--- config.mk ---
export PLATFORM = ihp-sg13g2
export DESIGN_NAME = alu_dispatch_flat
export DESIGN_NICKNAME = d
export VERILOG_FILES = /design/src/rtl/alu_pkg.sv /design/src/rtl/alu_dispatch_if.sv /design/src/rtl/alu_dispatch_fifo.sv /design/src/rtl/alu_dispatch.sv /design/src/flat_wrapper.sv
export SDC_FILE = /design/constraint.sdc
export NUM_CORES = 1
export LEC_CHECK = 0
export BUFFER_PORTS_ARGS = -buffer_cell sg13g2_buf_2
export CELL_PAD_IN_SITES_DETAIL_PLACEMENT = 1
export CELL_PAD_IN_SITES_GLOBAL_PLACEMENT = 1
export CORE_ASPECT_RATIO = 0.5
export CORE_MARGIN = 17
export CORE_UTILIZATION = 45
export DETAILED_ROUTE_END_ITERATION = 10
export HOLD_SLACK_MARGIN = 0.1
export PLACE_DENSITY_LB_ADDON = 0.1
export SLEW_MARGIN = 20
export SYNTH_ARGS = -nofsm -noshare
export SYNTH_HDL_FRONTEND = slang
export SYNTH_HIERARCHICAL = 1
export SYNTH_SLANG_ARGS = --single-unit
--- constraint.sdc ---
create_clock -name clk -period 3.61 [get_ports clk]
set_input_delay 0.1805 -clock clk [delete_from_list [all_inputs] [get_ports clk]]
set_output_delay 0.1805 -clock clk [all_outputs]
set_load 0.005 [all_outputs]
--- src/rtl/alu_pkg.sv ---
// Shared widths, opcode constants and the command record for the alu dispatch stage.
package alu_pkg;
  localparam int WORD_W = 32;
  localparam int OP_W   = 3;

  typedef logic [WORD_W-1:0] word_t;
  typedef logic [OP_W-1:0]   op_t;

  // Only ADD is named here; the dispatcher forwards every opcode untouched.
  localparam op_t OP_ADD = 3'b000;

  typedef struct packed {
    word_t a;
    word_t b;
    op_t   op;
  } cmd_t;

  localparam int CMD_W = $bits(cmd_t);
endpackage

--- src/rtl/alu_dispatch_if.sv ---
// Command and result valid/ready channels of alu_dispatch.
// Tag signals exist only when ALU_DISPATCH_TAG_EN is defined.
interface alu_dispatch_if
`ifdef ALU_DISPATCH_TAG_EN
  #(parameter int TAG_W = 4)
`endif
  ;
  import alu_pkg::*;

  logic  in_valid;
  logic  in_ready;
  word_t in_a;
  word_t in_b;
  op_t   in_op;
  logic  out_valid;
  logic  out_ready;
  word_t out_data;
`ifdef ALU_DISPATCH_TAG_EN
  logic [TAG_W-1:0] in_tag;
  logic [TAG_W-1:0] out_tag;

  modport master (output in_valid, in_a, in_b, in_op, in_tag, out_ready,
                  input  in_ready, out_valid, out_data, out_tag);
  modport slave  (input  in_valid, in_a, in_b, in_op, in_tag, out_ready,
                  output in_ready, out_valid, out_data, out_tag);
`else
  modport master (output in_valid, in_a, in_b, in_op, out_ready,
                  input  in_ready, out_valid, out_data);
  modport slave  (input  in_valid, in_a, in_b, in_op, out_ready,
                  output in_ready, out_valid, out_data);
`endif
endinterface

--- src/rtl/alu_dispatch_fifo.sv ---
// Show-ahead synchronous FIFO with occupancy count; head reads as zero while empty.
module alu_dispatch_fifo #(
  parameter int W     = 8,
  parameter int DEPTH = 4
) (
  input  logic                         clk,
  input  logic                         rst,
  input  logic                         wr_en_i,
  input  logic [W-1:0]                 wr_data_i,
  input  logic                         rd_en_i,
  output logic [W-1:0]                 rd_data_o,
  output logic                         full_o,
  output logic                         empty_o,
  output logic [$clog2(DEPTH+1)-1:0]   count_o
);
  localparam int CNT_W = $clog2(DEPTH + 1);
  localparam int PTR_W = (DEPTH > 1) ? $clog2(DEPTH) : 1;

  logic [W-1:0]     mem_q [DEPTH];
  logic [PTR_W-1:0] wr_ptr_q, wr_ptr_d, rd_ptr_q, rd_ptr_d;
  logic [CNT_W-1:0] count_q, count_d;
  logic             do_wr, do_rd;

  // Wrap explicitly so depths that are not a power of two work too.
  function automatic logic [PTR_W-1:0] ptr_inc(input logic [PTR_W-1:0] p);
    return (int'(p) == DEPTH - 1) ? '0 : p + 1'b1;
  endfunction

  assign empty_o   = (count_q == '0);
  assign full_o    = (count_q == CNT_W'(DEPTH));
  assign count_o   = count_q;
  assign do_wr     = wr_en_i && !full_o;
  assign do_rd     = rd_en_i && !empty_o;
  assign rd_data_o = empty_o ? '0 : mem_q[rd_ptr_q];

  always_comb begin
    wr_ptr_d = do_wr ? ptr_inc(wr_ptr_q) : wr_ptr_q;
    rd_ptr_d = do_rd ? ptr_inc(rd_ptr_q) : rd_ptr_q;
    count_d  = count_q + CNT_W'(do_wr) - CNT_W'(do_rd);
  end

  always_ff @(posedge clk) begin
    if (rst) begin
      wr_ptr_q <= '0;
      rd_ptr_q <= '0;
      count_q  <= '0;
    end else begin
      wr_ptr_q <= wr_ptr_d;
      rd_ptr_q <= rd_ptr_d;
      count_q  <= count_d;
    end
  end

  always_ff @(posedge clk) begin
    if (do_wr) mem_q[wr_ptr_q] <= wr_data_i;
  end
endmodule

--- src/rtl/alu_dispatch.sv ---
// Issue/return wrapper around the fixed-latency, non-stallable alu core.
// Define ALU_DISPATCH_TAG_EN to carry a per-command tag through to the result.
module alu_dispatch
  import alu_pkg::*;
#(
  parameter int CDEPTH  = 4,
  parameter int RDEPTH  = 4,
  parameter int ALU_LAT = 2,
  parameter int TAG_W   = 4
) (
  input  logic          clk,
  input  logic          rst,
  alu_dispatch_if.slave bus,
  output word_t         alu_a,
  output word_t         alu_b,
  output op_t           alu_op,
  input  word_t         alu_o
);
  localparam int CCNT_W = $clog2(CDEPTH + 1);
  localparam int RCNT_W = $clog2(RDEPTH + 1);
  localparam int INF_W  = $clog2(ALU_LAT + 1);
`ifdef ALU_DISPATCH_TAG_EN
  localparam int CE_W = CMD_W + TAG_W;
  localparam int RE_W = WORD_W + TAG_W;
`else
  localparam int CE_W = CMD_W;
  localparam int RE_W = WORD_W;
`endif
  localparam cmd_t ALU_RST = '{a: '0, b: '0, op: OP_ADD};

  logic [CE_W-1:0]    cmd_wr, cmd_rd;
  logic               cmd_full, cmd_empty, cmd_push;
  logic [CCNT_W-1:0]  cmd_count;
  logic [RE_W-1:0]    res_wr, res_rd;
  logic               res_full, res_empty, res_pop;
  logic [RCNT_W-1:0]  res_count;
  cmd_t               cmd_head, alu_q, alu_d;
  logic               issue, capture;
  logic [ALU_LAT-1:0] vpipe_q, vpipe_d;
  logic [INF_W-1:0]   inflight_q, inflight_d;
  logic               unused_ok;

  assign bus.in_ready = !cmd_full && !rst;
  assign cmd_push     = bus.in_valid && bus.in_ready;
  assign cmd_head     = cmd_rd[CMD_W-1:0];

  // Credit check uses pre-edge counts, so every in-flight op owns a result slot.
  assign issue      = !cmd_empty && (int'(inflight_q) + int'(res_count) < RDEPTH);
  assign capture    = vpipe_q[ALU_LAT-1];
  assign inflight_d = inflight_q + INF_W'(issue) - INF_W'(capture);
  assign alu_d      = issue ? cmd_head : alu_q;

  assign vpipe_d[0] = issue;
  for (genvar gi = 1; gi < ALU_LAT; gi++) begin : g_vpipe
    assign vpipe_d[gi] = vpipe_q[gi-1];
  end

  always_ff @(posedge clk) begin
    if (rst) begin
      vpipe_q    <= '0;
      inflight_q <= '0;
      alu_q      <= ALU_RST;
    end else begin
      vpipe_q    <= vpipe_d;
      inflight_q <= inflight_d;
      alu_q      <= alu_d;
    end
  end

  assign alu_a  = alu_q.a;
  assign alu_b  = alu_q.b;
  assign alu_op = alu_q.op;

`ifdef ALU_DISPATCH_TAG_EN
  logic [ALU_LAT-1:0][TAG_W-1:0] tpipe_q, tpipe_d;

  assign cmd_wr     = {bus.in_tag, bus.in_a, bus.in_b, bus.in_op};
  assign tpipe_d[0] = cmd_rd[CMD_W +: TAG_W];
  for (genvar gi = 1; gi < ALU_LAT; gi++) begin : g_tpipe
    assign tpipe_d[gi] = tpipe_q[gi-1];
  end

  always_ff @(posedge clk) begin
    if (rst) tpipe_q <= '0;
    else     tpipe_q <= tpipe_d;
  end

  assign res_wr      = {tpipe_q[ALU_LAT-1], alu_o};
  assign bus.out_tag = res_rd[WORD_W +: TAG_W];
`else
  assign cmd_wr = {bus.in_a, bus.in_b, bus.in_op};
  assign res_wr = alu_o;
`endif

  assign res_pop       = bus.out_valid && bus.out_ready;
  assign bus.out_valid = !res_empty;
  assign bus.out_data  = res_rd[WORD_W-1:0];

  alu_dispatch_fifo #(.W(CE_W), .DEPTH(CDEPTH)) u_cmd_fifo (
    .clk       (clk),
    .rst       (rst),
    .wr_en_i   (cmd_push),
    .wr_data_i (cmd_wr),
    .rd_en_i   (issue),
    .rd_data_o (cmd_rd),
    .full_o    (cmd_full),
    .empty_o   (cmd_empty),
    .count_o   (cmd_count)
  );

  alu_dispatch_fifo #(.W(RE_W), .DEPTH(RDEPTH)) u_res_fifo (
    .clk       (clk),
    .rst       (rst),
    .wr_en_i   (capture),
    .wr_data_i (res_wr),
    .rd_en_i   (res_pop),
    .rd_data_o (res_rd),
    .full_o    (res_full),
    .empty_o   (res_empty),
    .count_o   (res_count)
  );

  assign unused_ok = ^{cmd_count, res_full, (TAG_W > 0)};
endmodule
--- src/flat_wrapper.sv ---
// flat-port wrapper written by rule: the top's interface ports become plain ports
module alu_dispatch_flat import alu_pkg::*;
#(
  parameter int CDEPTH  = 4,
  parameter int RDEPTH  = 4,
  parameter int ALU_LAT = 2,
  parameter int TAG_W   = 4
)
  (clk, rst, alu_a, alu_b, alu_op, alu_o, bus_in_valid, bus_in_a, bus_in_b, bus_in_op, bus_out_ready, bus_in_ready, bus_out_valid, bus_out_data);
  alu_dispatch_if bus_i ();
  input  logic clk;
  input  logic rst;
  output word_t alu_a;
  output word_t alu_b;
  output op_t alu_op;
  input  word_t alu_o;
  input wire logic [$bits(bus_i.in_valid)-1:0] bus_in_valid;
  input wire logic [$bits(bus_i.in_a)-1:0] bus_in_a;
  input wire logic [$bits(bus_i.in_b)-1:0] bus_in_b;
  input wire logic [$bits(bus_i.in_op)-1:0] bus_in_op;
  input wire logic [$bits(bus_i.out_ready)-1:0] bus_out_ready;
  output wire logic [$bits(bus_i.in_ready)-1:0] bus_in_ready;
  output wire logic [$bits(bus_i.out_valid)-1:0] bus_out_valid;
  output wire logic [$bits(bus_i.out_data)-1:0] bus_out_data;
  assign bus_i.in_valid = bus_in_valid;
  assign bus_i.in_a = bus_in_a;
  assign bus_i.in_b = bus_in_b;
  assign bus_i.in_op = bus_in_op;
  assign bus_i.out_ready = bus_out_ready;
  assign bus_in_ready = bus_i.in_ready;
  assign bus_out_valid = bus_i.out_valid;
  assign bus_out_data = bus_i.out_data;
  alu_dispatch #(.CDEPTH(CDEPTH), .RDEPTH(RDEPTH), .ALU_LAT(ALU_LAT), .TAG_W(TAG_W)) u_core (.clk(clk), .rst(rst), .bus(bus_i), .alu_a(alu_a), .alu_b(alu_b), .alu_op(alu_op), .alu_o(alu_o));
endmodule
# Yosys cells after proc, flatten, opt, wreduce, memory -nomap -nowiden
# Memories as Yosys holds them, arrays and structs flattened. A register that Yosys moved wholly into a read port is not among the register bits.
# Cells that the tools add are included.
[word_totals] ff_bits=18 ram_bits=396 in_bits=103 out_inout_bits=101 elab_cells=54 n_memories=2
[mem_list] memory="u_core.u_cmd_fifo.mem_q" words=4 width=67 read_ports=1 rd_ports_with_merged_regs=1 wr=1 line="alu_dispatch_fifo.sv:19" source="logic [W-1:0] mem_q [DEPTH];"
[mem_list] memory="u_core.u_res_fifo.mem_q" words=4 width=32 read_ports=1 rd_ports_with_merged_regs=1 wr=1 line="alu_dispatch_fifo.sv:19"
[op_classes] n_addsub=11 n_lt_le_gt_ge=1 n_eq_ne=6 muxes=11 reduce_logical=15
[op_table] operator="less-than comparator 32 x 4 -> 1 bit (second input constant)" count=1
[op_table] operator="2-to-1 mux 32 bit" count=1
[op_table] operator="2-to-1 mux 2 bit" count=6
[op_table] operator="adder 2 x 1 -> 2 bit (second input constant)" count=4
[op_table] operator="== test 2 x 1 -> 1 bit (second input constant)" count=4
[op_table] operator="logical AND 1 bit" count=8
[op_table] operator="adder 3 x 1 -> 3 bit" count=2
[op_table] operator="== test 3 bit (second input constant)" count=2
[op_table] operator="zero test 3 bit" count=2
[op_table] operator="subtractor 3 x 1 -> 3 bit" count=2
[op_table] operator="zero test 1 bit" count=5
[op_table] operator="adder 2 x 3 -> 4 bit" count=1
[op_table] operator="2-to-1 mux 1 bit" count=4
[op_table] operator="adder 2 x 1 -> 2 bit" count=1
[op_table] operator="subtractor 2 x 1 -> 2 bit" count=1

# Longest topological paths before layout
# Gate-level depths: netlist of the first run.
[logic_depth] word_depth=7 ltp_mapped=14 depth_no_buf=8

# Modules after synthesis
# The synthesis of the first run kept the hierarchy.
[by_module_without_submodules] module="alu_dispatch_fifo (u_core.u_cmd_fifo)" n_inst=1 cells_per_inst=787 area_each_um2=23433.0 seq_area_each_um2=13569.9
[by_module_without_submodules] module="alu_dispatch_fifo (u_core.u_res_fifo)" n_inst=1 cells_per_inst=408 area_each_um2=11467.0 seq_area_each_um2=6711.5
[by_module_without_submodules] module="alu_dispatch" n_inst=1 cells_per_inst=247 area_each_um2=5936.7 seq_area_each_um2=3478.2

# Worst setup path after synthesis of the first run
# Ideal clock, no wire load.
[synth_path] kind="register -> register" startpoint="register u_core.u_cmd_fifo.count_q[0], in the netlist u_core/u_cmd_fifo/count_o[0]" endpoint="register u_core.u_cmd_fifo.count_q[2], in the netlist u_core/u_cmd_fifo/count_o[2]" setup_ns=0.126 arrival_time_ns=1.461 required_ns=3.484 setup_slack_ns=2.023 path_stages_with_launch=14 path_buffers=6 synth_period_minus_slack_ns=1.587 cell_sequence="dfrbpq_1 buf_16 nor3_1 buf_2 buf_1 nor2_1 o21ai_1 buf_8 buf_8 inv_1 buf_1 nor2_1 and4_2 nor4_1"
[synth_between] elab_cells_between_ends=11 cone_classes="add/sub: 2; eq/ne: 1; reduce/logical: 8"
[synth_lines] element="from (decl)" line="alu_dispatch_fifo.sv:21" source="logic [CNT_W-1:0] count_q, count_d;"
[synth_lines] element="from (signal assigned)" line="alu_dispatch_fifo.sv:50" source="count_q <= count_d;"
[synth_lines] element="zero test 3 bit" line="alu_dispatch_fifo.sv:29" source="assign empty_o = (count_q == '0);"
[synth_lines] element="via u_core.cmd_empty" line="alu_dispatch.sv:32" source="logic cmd_full, cmd_empty, cmd_push;"
[synth_lines] element="zero test 1 bit" line="alu_dispatch.sv:48" source="assign issue = !cmd_empty && (int'(inflight_q) + int'(res_count) < RDEPTH);"
[synth_lines] element="logical AND 1 bit" line="alu_dispatch.sv:48"
[synth_lines] element="via u_core.issue" line="alu_dispatch.sv:38" source="logic issue, capture;"
[synth_lines] element="logical AND 1 bit" line="alu_dispatch_fifo.sv:33" source="assign do_rd = rd_en_i && !empty_o;"
[synth_lines] element="subtractor 3 x 1 -> 3 bit" line="alu_dispatch_fifo.sv:39" source="count_d = count_q + CNT_W'(do_wr) - CNT_W'(do_rd);"
# The timed path passes the listed nets, and every way through them passes these cells.
# A chain may end at the register's enable or synchronous reset.

# Final worst setup path of the first run
[layout_path] startpoint="register u_core.u_cmd_fifo.count_q[1], in the netlist u_core/u_cmd_fifo/count_o[1]" endpoint="memory u_core/u_cmd_fifo/mem_q[0][6] (netlist name)"
[layout_between] elab_chain_cells=7
[layout_lines] element="== test 3 bit" line="alu_dispatch_fifo.sv:30" source="assign full_o = (count_q == CNT_W'(DEPTH));"
[layout_lines] element="via u_core.cmd_full" line="alu_dispatch.sv:32"
[layout_lines] element="zero test 1 bit" line="alu_dispatch.sv:43" source="assign bus.in_ready = !cmd_full && !rst;"
[layout_lines] element="logical AND 1 bit" line="alu_dispatch.sv:43"
[layout_lines] element="logical AND 1 bit" line="alu_dispatch.sv:44" source="assign cmd_push = bus.in_valid && bus.in_ready;"
[layout_lines] element="via u_core.cmd_push" line="alu_dispatch.sv:32"
[layout_lines] element="logical AND 1 bit" line="alu_dispatch_fifo.sv:32" source="assign do_wr = wr_en_i && !full_o;"
[layout_lines] element="2-to-1 mux 1 bit" line="alu_dispatch_fifo.sv:55" source="if (do_wr) mem_q[wr_ptr_q] <= wr_data_i;"
[layout_lines] element="2-to-1 mux 1 bit (implied by the code)" line="alu_dispatch_fifo.sv:55"
[layout_lines] element="to (decl)" line="alu_dispatch_fifo.sv:19"
# The timed path passes the listed nets, and every way through them passes these cells.

==> flow_metrics.py, run 1 <==
metrics = {
    "run_status": {
        "status": "complete, but fails checks",
        "violations": "max-fanout violations",
    },
    "global_route": {
        "track_usage": 0.0810,
        "grt_overflow": 0,
        "grt_pass1_vias": 14800,
        "grt_busiest_layer": "Metal2",
        "grtUsagemetal4": 0,
        "grt_max_degree": 17,
        "antenna_found_initial": 0,
        "grtUsagemetal3": 0.131,
        "metal2_usage": 0.198,
        "grt_pass1_wl_um": 109000,
    },
    "yosys": {
        "ys_ff_latch": 485,
        "yosys.area_share.simple": 0.0557,
        "synth-xor-area-share": 0.00320,
        "synthCells": 1442,
        "muxShareOfSynthArea": 0.302,
        "synth_comb_area_leader": "multiplexers",
        "yosysSeqAreaShare": 0.582,
        "ys_warn_count": 6,
        "synth_cell_types": 39,
        "syn-cell-area_um2": 40800,
        "synth-compound-area-share": 0.00493,
        "synth_area_per_cell_um2": 28.3,
    },
    "timing": {
        "tightest_slew_ps": 522,
        "hold_violations": 0,
        "slew_violations": 0,
        "drv_fanout": 1,
        "hold_ws_ps": 244,
        "slew_headroom": 0.792,
        "clock.fmax_mhz": 434,
        "grt_setup_unrepaired": "false",
        "finalSetupViolCount": 0,
        "fin_crit_sh": 0.639,
        "finalClockSkew_ps": 11.8,
        "fin_setup_tns_ps": 0,
        "layout_min_cycle_time_ps": 2310,
    },
    "critical_path": {
        "reg2regPathDepth": 11,
        "max_stage_delay_ps": 410,
        "cp_num_cells": 11,
        "crit_arrival_ps": 2500,
        "crit_start": "u_core/u_cmd_fifo/count_o[1]$_SDFF_PP0_",
        "critical_path.top_delay_family": "simple AND/OR/NAND/NOR gates",
        "crit_fanout": 8,
        "criticalPathCategory": "reg2reg",
        "worst-path-buf-inv": 4,
        "cp.required_ps": 3810,
        "r2r_start": "u_core/u_cmd_fifo/count_o[1]$_SDFF_PP0_",
        "cp_slowest_cell": "nand3_1",
        "cp_common_cell": "buf_1",
        "cp-end-kind": "flip-flop",
        "crit_chain": "buf_1 > nor2_2 > and2_2 > nor2_1 > and2_1 > inv_2 > a21oi_2 > nand3_1 > buf_1 > buf_1 > mux2_1",
        "cp-start-kind": "flip-flop",
    },
    "placed_design": {
        "io_buffers": 203,
        "routabilityCongestion": 0.479,
        "place_hpwl_um": 52200,
    },
    "pwr": {
        "clkPwrFrac": 0.335,
        "vdd_ir_drop_max_mv": 4.75,
        "pwr-share-comb": 0.081,
        "switchingPower_mw": 2.23,
        "power_leakage_nw": 2570,
        "pwr-share-seq": 0.584,
        "power.density_nw_per_um2": 290,
        "intPower_mw": 12.4,
        "p_sw_frac": 0.152,
    },
    "worst_hold_path": {
        "holdPathStages": 5,
        "min_from": "bus_out_ready",
        "hold_path_class": "in2reg",
    },
    "clock_tree": {
        "tritoncts": "done",
        "h-tree-depth": 4,
        "clk_pin_slew_worst_paths_ps": 20,
        "root_buffer": "buf_16",
        "cts_buffers": 78,
        "clk_latency_ps": 320,
        "clk_path_buf_depth": 3,
        "numClockSinks": 485,
    },
    "route": {
        "num_vias": 12600,
        "dr.first_iter.drc_count": 422,
        "ant_nets": 0,
        "wl_um": 70800,
        "drcViolationCount": 0,
        "drtPass1Iterations": 6,
        "post_drt_wl_per_cell_um": 30.3,
        "vias_per_cell": 5.41,
    },
    "layout": {
        "area_growth_syn_to_layout_pct": 23.5,
        "fin_nets": 2436,
        "diodes": 0,
        "final_layout_size_suffix_gt1_frac": 0.162,
        "nFillCells": 4966,
        "layout_common_cells": "485 x dfrbpq_1, 485 x tiehi, 393 x mux2_1, 208 x buf_2, 131 x buf_1",
    },
    "floorplan": {
        "start_util": 0.462,
        "core.rowCount": 55,
        "tapCellCount": 0,
        "die_y_um": 247,
        "die_w_um": 460,
        "dieArea_um2": 114000,
        "design.core.area_um2": 88400,
        "boundaryPins": 204,
    },
    "run": {
        "max-cap-violations": 0,
    },
}
## per-stage QoR
stage | setup WS, ps | power (mW) | utilization | area (um^2) | instances
3_3_place_gp | 1400 | 9.71 | 0.510 | 45100 | 2153
5_1_grt | 1020 | 15.1 | 0.571 | 50400 | 2335
6_report | 1300 | 14.7 | 0.571 | 50400 | 2335
4_1_cts | 1190 | 14.8 | 0.571 | 50400 | 2335
3_5_place_dp | 1260 | 9.73 | 0.510 | 45100 | 2153
2_1_floorplan | 2020 | 9.46 | - | 44300 | 1924
## routing by layer
layer | vias up | wire, um
Metal1 | 6960 | -
Metal5 | - | 0
Metal2 | 5640 | 39800
Metal4 | 0 | 115
Metal3 | 24 | 30900
## worst reg2reg max path, stage delays in order, from the launching register on
cell and delay (ps):
dfrbpq_1 220, buf_1 140, nor2_2 70, and2_2 120, nor2_1 110, and2_1 210, inv_2 90, a21oi_2 100
nand3_1 410, buf_1 290, buf_1 250, mux2_1 190
## sequential cells by signal, indices dropped and copies added, names as in the netlist, named ones only
register	cells
u_core/alu_b	32
u_core/u_res_fifo/wr_ptr_q	2
u_core/u_res_fifo/rd_ptr_q	2
u_core/vpipe_q	2
u_core/alu_a	32
u_core/u_cmd_fifo/wr_ptr_q	2
u_core/alu_op	3
u_core/u_cmd_fifo/mem_q	268
u_core/u_res_fifo/count_o	3
u_core/u_res_fifo/mem_q	128
u_core/u_cmd_fifo/rd_ptr_q	2
u_core/u_cmd_fifo/count_o	3
u_core/inflight_q	2
## power by group through the flow
stage               combinational [mW]  clock (mW)  sequential [mW]
floorplan                        0.952           0             8.51
global placement                  1.09           0             8.61
detailed placement                1.11           0             8.62
CTS                               1.19        5.00             8.57
global route                      1.29        5.19             8.62
finish                            1.18        4.91             8.56
## synthesized netlist by cell type, drive strengths merged
master / instances / area (um^2)
nand3b: 6 / 76.2
xor2: 2 / 29.0
nand3: 8 / 72.6
nor2: 21 / 160
a21o: 2 / 25.4
xnor2: 7 / 102
a21oi: 13 / 129
mux4: 99 / 3770
o21ai: 4 / 36.3
or2: 3 / 30.8
nor3: 3 / 27.2
and2: 71 / 646
and4: 2 / 30.8
nand2: 3 / 21.8
buf: 104 / 1970
dlygate4sd2: 6 / 87.1
nand2b: 8 / 72.6
nor2b: 106 / 962
dfrbpq: 485 / 23800
or3: 3 / 41.7
nor4: 7 / 120
mux2: 465 / 8570
inv: 9 / 52.6
tiehi: 3 / 21.8
a22oi: 1 / 10.8
and3: 1 / 12.7
## final timing paths
path	endpoint	slack, ps
min reg2reg	u_core/vpipe_q[1]$_SDFF_PP0_	260
max	u_core/u_cmd_fifo/mem_q[0][6]$_DFFE_PP_	1300
min	u_core/u_res_fifo/rd_ptr_q[1]$_SDFFE_PP0P_	240
max reg2reg	u_core/u_cmd_fifo/mem_q[0][6]$_DFFE_PP_	1300
## what timing repair did
action,in CTS,in global routing
hold buffers,100,0
endpoints found under the hold margin,398,0
setup buffers,0,0
resized for setup,0,0
## cells by family after synthesis
kind of cell	after synthesis
compound gates	20
xor+xnor	9
buf+inv	119
flops	485
mux	564
other cells	3
simple gates	242
## area by class of cell
class,instances,area [um^2],share of cell area
inverters,9,52.6,0.00104
tie cells,485,3520,0.0698
flip-flops and latches,485,23800,0.471
multi-input cells,835,14900,0.296
clock buffers,82,3700,0.0733
repair buffers,439,4470,0.0886
Note: power is estimated with default switching activity, not from simulation.
==> run 2, diff against run 1 <==
Clock period 3.61 ns to 1.9 ns, I/O delays scaled along.
==> run 2 against run 1 <==
Against the previous run:
- global-route usage is essentially flat
- the flow still finishes with violations (max-fanout violations)
- worst setup slack lost 1100 ps
- non-clock buffer count grew 33
- sequential power grew 90%
- first-iteration DRC count shrank 15%
- highest routed layer unchanged
- maximum frequency grew 35%
- critical endpoint is now u_core/u_cmd_fifo/mem_q[3][29]$_DFFE_PP_
==> flow_metrics.py, run 2 (synthesis results as in run 1) <==
metrics = {
    "floorplan": {
        "start_util": 0.462,
        "die_y_um": 247,
        "core.rowCount": 55,
        "tapCellCount": 0,
        "die_w_um": 460,
        "design.core.area_um2": 88400,
        "dieArea_um2": 114000,
        "boundaryPins": 204,
    },
    "timing": {
        "fin_crit_sh": 0.898,
        "finalWorstSetupSlack_ps": 195,
        "tightest_slew_ps": 450,
        "hold_ws_ps": 191,
        "grt_setup_unrepaired": "false",
        "layout_min_cycle_time_ps": 1710,
        "slew_violations": 0,
        "finalSetupViolCount": 0,
        "slew_headroom": 0.820,
        "clock.fmax_mhz": 586,
        "hold_violations": 0,
        "drv_fanout": 1,
        "finalClockSkew_ps": 10.8,
    },
    "layout": {
        "diodes": 0,
        "fin_util": 0.576,
        "area_growth_syn_to_layout_pct": 24.6,
        "final_layout_size_suffix_gt1_frac": 0.178,
        "largest_reg_flops": 268,
        "layout_common_cells": "485 x dfrbpq_1, 485 x tiehi, 393 x mux2_1, 239 x buf_2, 122 x buf_1",
        "multi_input_area_um2": 15000,
        "nFillCells": 4958,
        "largest_registers": "u_core/u_cmd_fifo/mem_q (268), u_core/u_res_fifo/mem_q (128)",
        "regMostFlops": "u_core/u_cmd_fifo/mem_q",
        "regArea_um2": 23800,
        "fin_nets": 2469,
        "instances_no_fill": 2368,
    },
    "global_route": {
        "antenna_found_initial": 0,
        "track_usage": 0.0814,
        "grt_max_degree": 17,
        "grt_pass1_wl_um": 110000,
        "grt_pass1_vias": 15000,
        "grt_overflow": 0,
    },
    "clock_tree": {
        "clk_latency_ps": 320,
        "clk_pin_slew_worst_paths_ps": 20,
        "h-tree-depth": 4,
        "cts_buffers": 78,
        "root_buffer": "buf_16",
        "clk_path_buf_depth": 3,
        "postCtsSetupBuffers": 0,
        "numClockSinks": 485,
        "tritoncts": "done",
    },
    "route": {
        "vias_per_cell": 5.36,
        "num_vias": 12700,
        "drtPass1Iterations": 4,
        "wl_um": 71100,
        "drcViolationCount": 0,
        "post_drt_wl_per_cell_um": 30.0,
        "dr.first_iter.drc_count": 357,
        "ant_nets": 0,
    },
    "pwr": {
        "intPower_mw": 23.6,
        "pwr-share-comb": 0.082,
        "p_sw_frac": 0.153,
        "switchingPower_mw": 4.27,
        "power_leakage_nw": 2550,
        "power.density_nw_per_um2": 548,
        "pwr-share-seq": 0.583,
        "clkPwrFrac": 0.335,
        "vdd_ir_drop_max_mv": 14.4,
    },
    "run_status": {
        "status": "complete, but fails checks",
        "violations": "max-fanout violations",
    },
    "critical_path": {
        "cp-start-kind": "flip-flop",
        "crit_arrival_ps": 1900,
        "cp.required_ps": 2090,
        "criticalPathCategory": "reg2reg",
        "crit_fanout": 8,
        "cp-end-kind": "flip-flop",
    },
    "placed_design": {
        "routabilityCongestion": 0.476,
        "placed_cells": 2186,
        "io_buffers": 203,
        "dp_slack_ps": -0.655,
        "place_hpwl_um": 52600,
    },
    "run": {
        "max-cap-violations": 0,
    },
    "worst_hold_path": {
        "hold_path_class": "in2reg",
    },
}
run 2: cell count changes in the layout (fill, tap and decap cells not counted), sizes merged:
cell,before,now
buf,421,454
run 2: worst paths after layout:
| check | startpoint | end | slack (ps) | cells past startpoint |
|---|---|---|---|---|
| worst max register to register | u_core/u_cmd_fifo/count_o[0]$_SDFF_PP0_ | u_core/u_cmd_fifo/mem_q[3][29]$_DFFE_PP_ | 190 | 9 |
| worst max-delay path | u_core/u_cmd_fifo/count_o[0]$_SDFF_PP0_ | u_core/u_cmd_fifo/mem_q[3][29]$_DFFE_PP_ | 190 | 9 |
| worst min-delay path | rst | u_core/alu_a[0]$_SDFFE_PP0P_ | 190 | 3 |
| worst min register to register | u_core/vpipe_q[0]$_SDFF_PP0_ | u_core/vpipe_q[1]$_SDFF_PP0_ | 260 | 1 |
run 2: area by class of cell:
class | count | area share
tie | 485 | 0.0692
multi-input combinational | 835 | 0.294
timing repair buffer | 472 | 0.0965
clock buffer | 82 | 0.0726
sequential | 485 | 0.467
inverter | 9 | 0.00103
run 2: power groups by stage:
stage          sequential [mW]  clock [mW]  combinational [mW]
2_1_floorplan             16.2           0                1.81
3_3_place_gp              16.4           0                2.11
3_5_place_dp              16.4           0                2.15
4_1_cts                   16.3        9.50                2.30
5_1_grt                   16.4        9.89                2.49
6_report                  16.3        9.33                2.29
run 2: critical path, stage by stage, from the launching register on:
cell and delay (ps):
dfrbpq_1 180, nor2_2 60, and2_2 110, nor2_1 90, and2_1 200, inv_2 90
nor4_2 190, buf_2 210, buf_1 250, mux2_1 210
run 2: stage by stage:
stage / area (um^2) / setup TNS (ps) / power, mW
floorplan: 44300 / 0 / 18.0
global placement: 45600 / 0 / 18.5
detailed placement: 45600 / -0.655 / 18.5
CTS: 50900 / 0 / 28.1
global route: 50900 / 0 / 28.8
finish: 50900 / 0 / 27.9
run 2: routing by layer:
metal	vias to the layer above	GRT usage	routed length (um)
Metal5	-	0	0
Metal4	0	0	105
Metal3	21	0.131	30500
Metal2	5639	0.201	40500
Metal1	7036	-	-
run 2: what timing repair did:
action | 4_1_cts | 5_1_grt
hold endpoints to repair | 398 | 0
gates resized for setup | 0 | 3
setup endpoints to repair | 0 | 23
hold buffers | 100 | 0
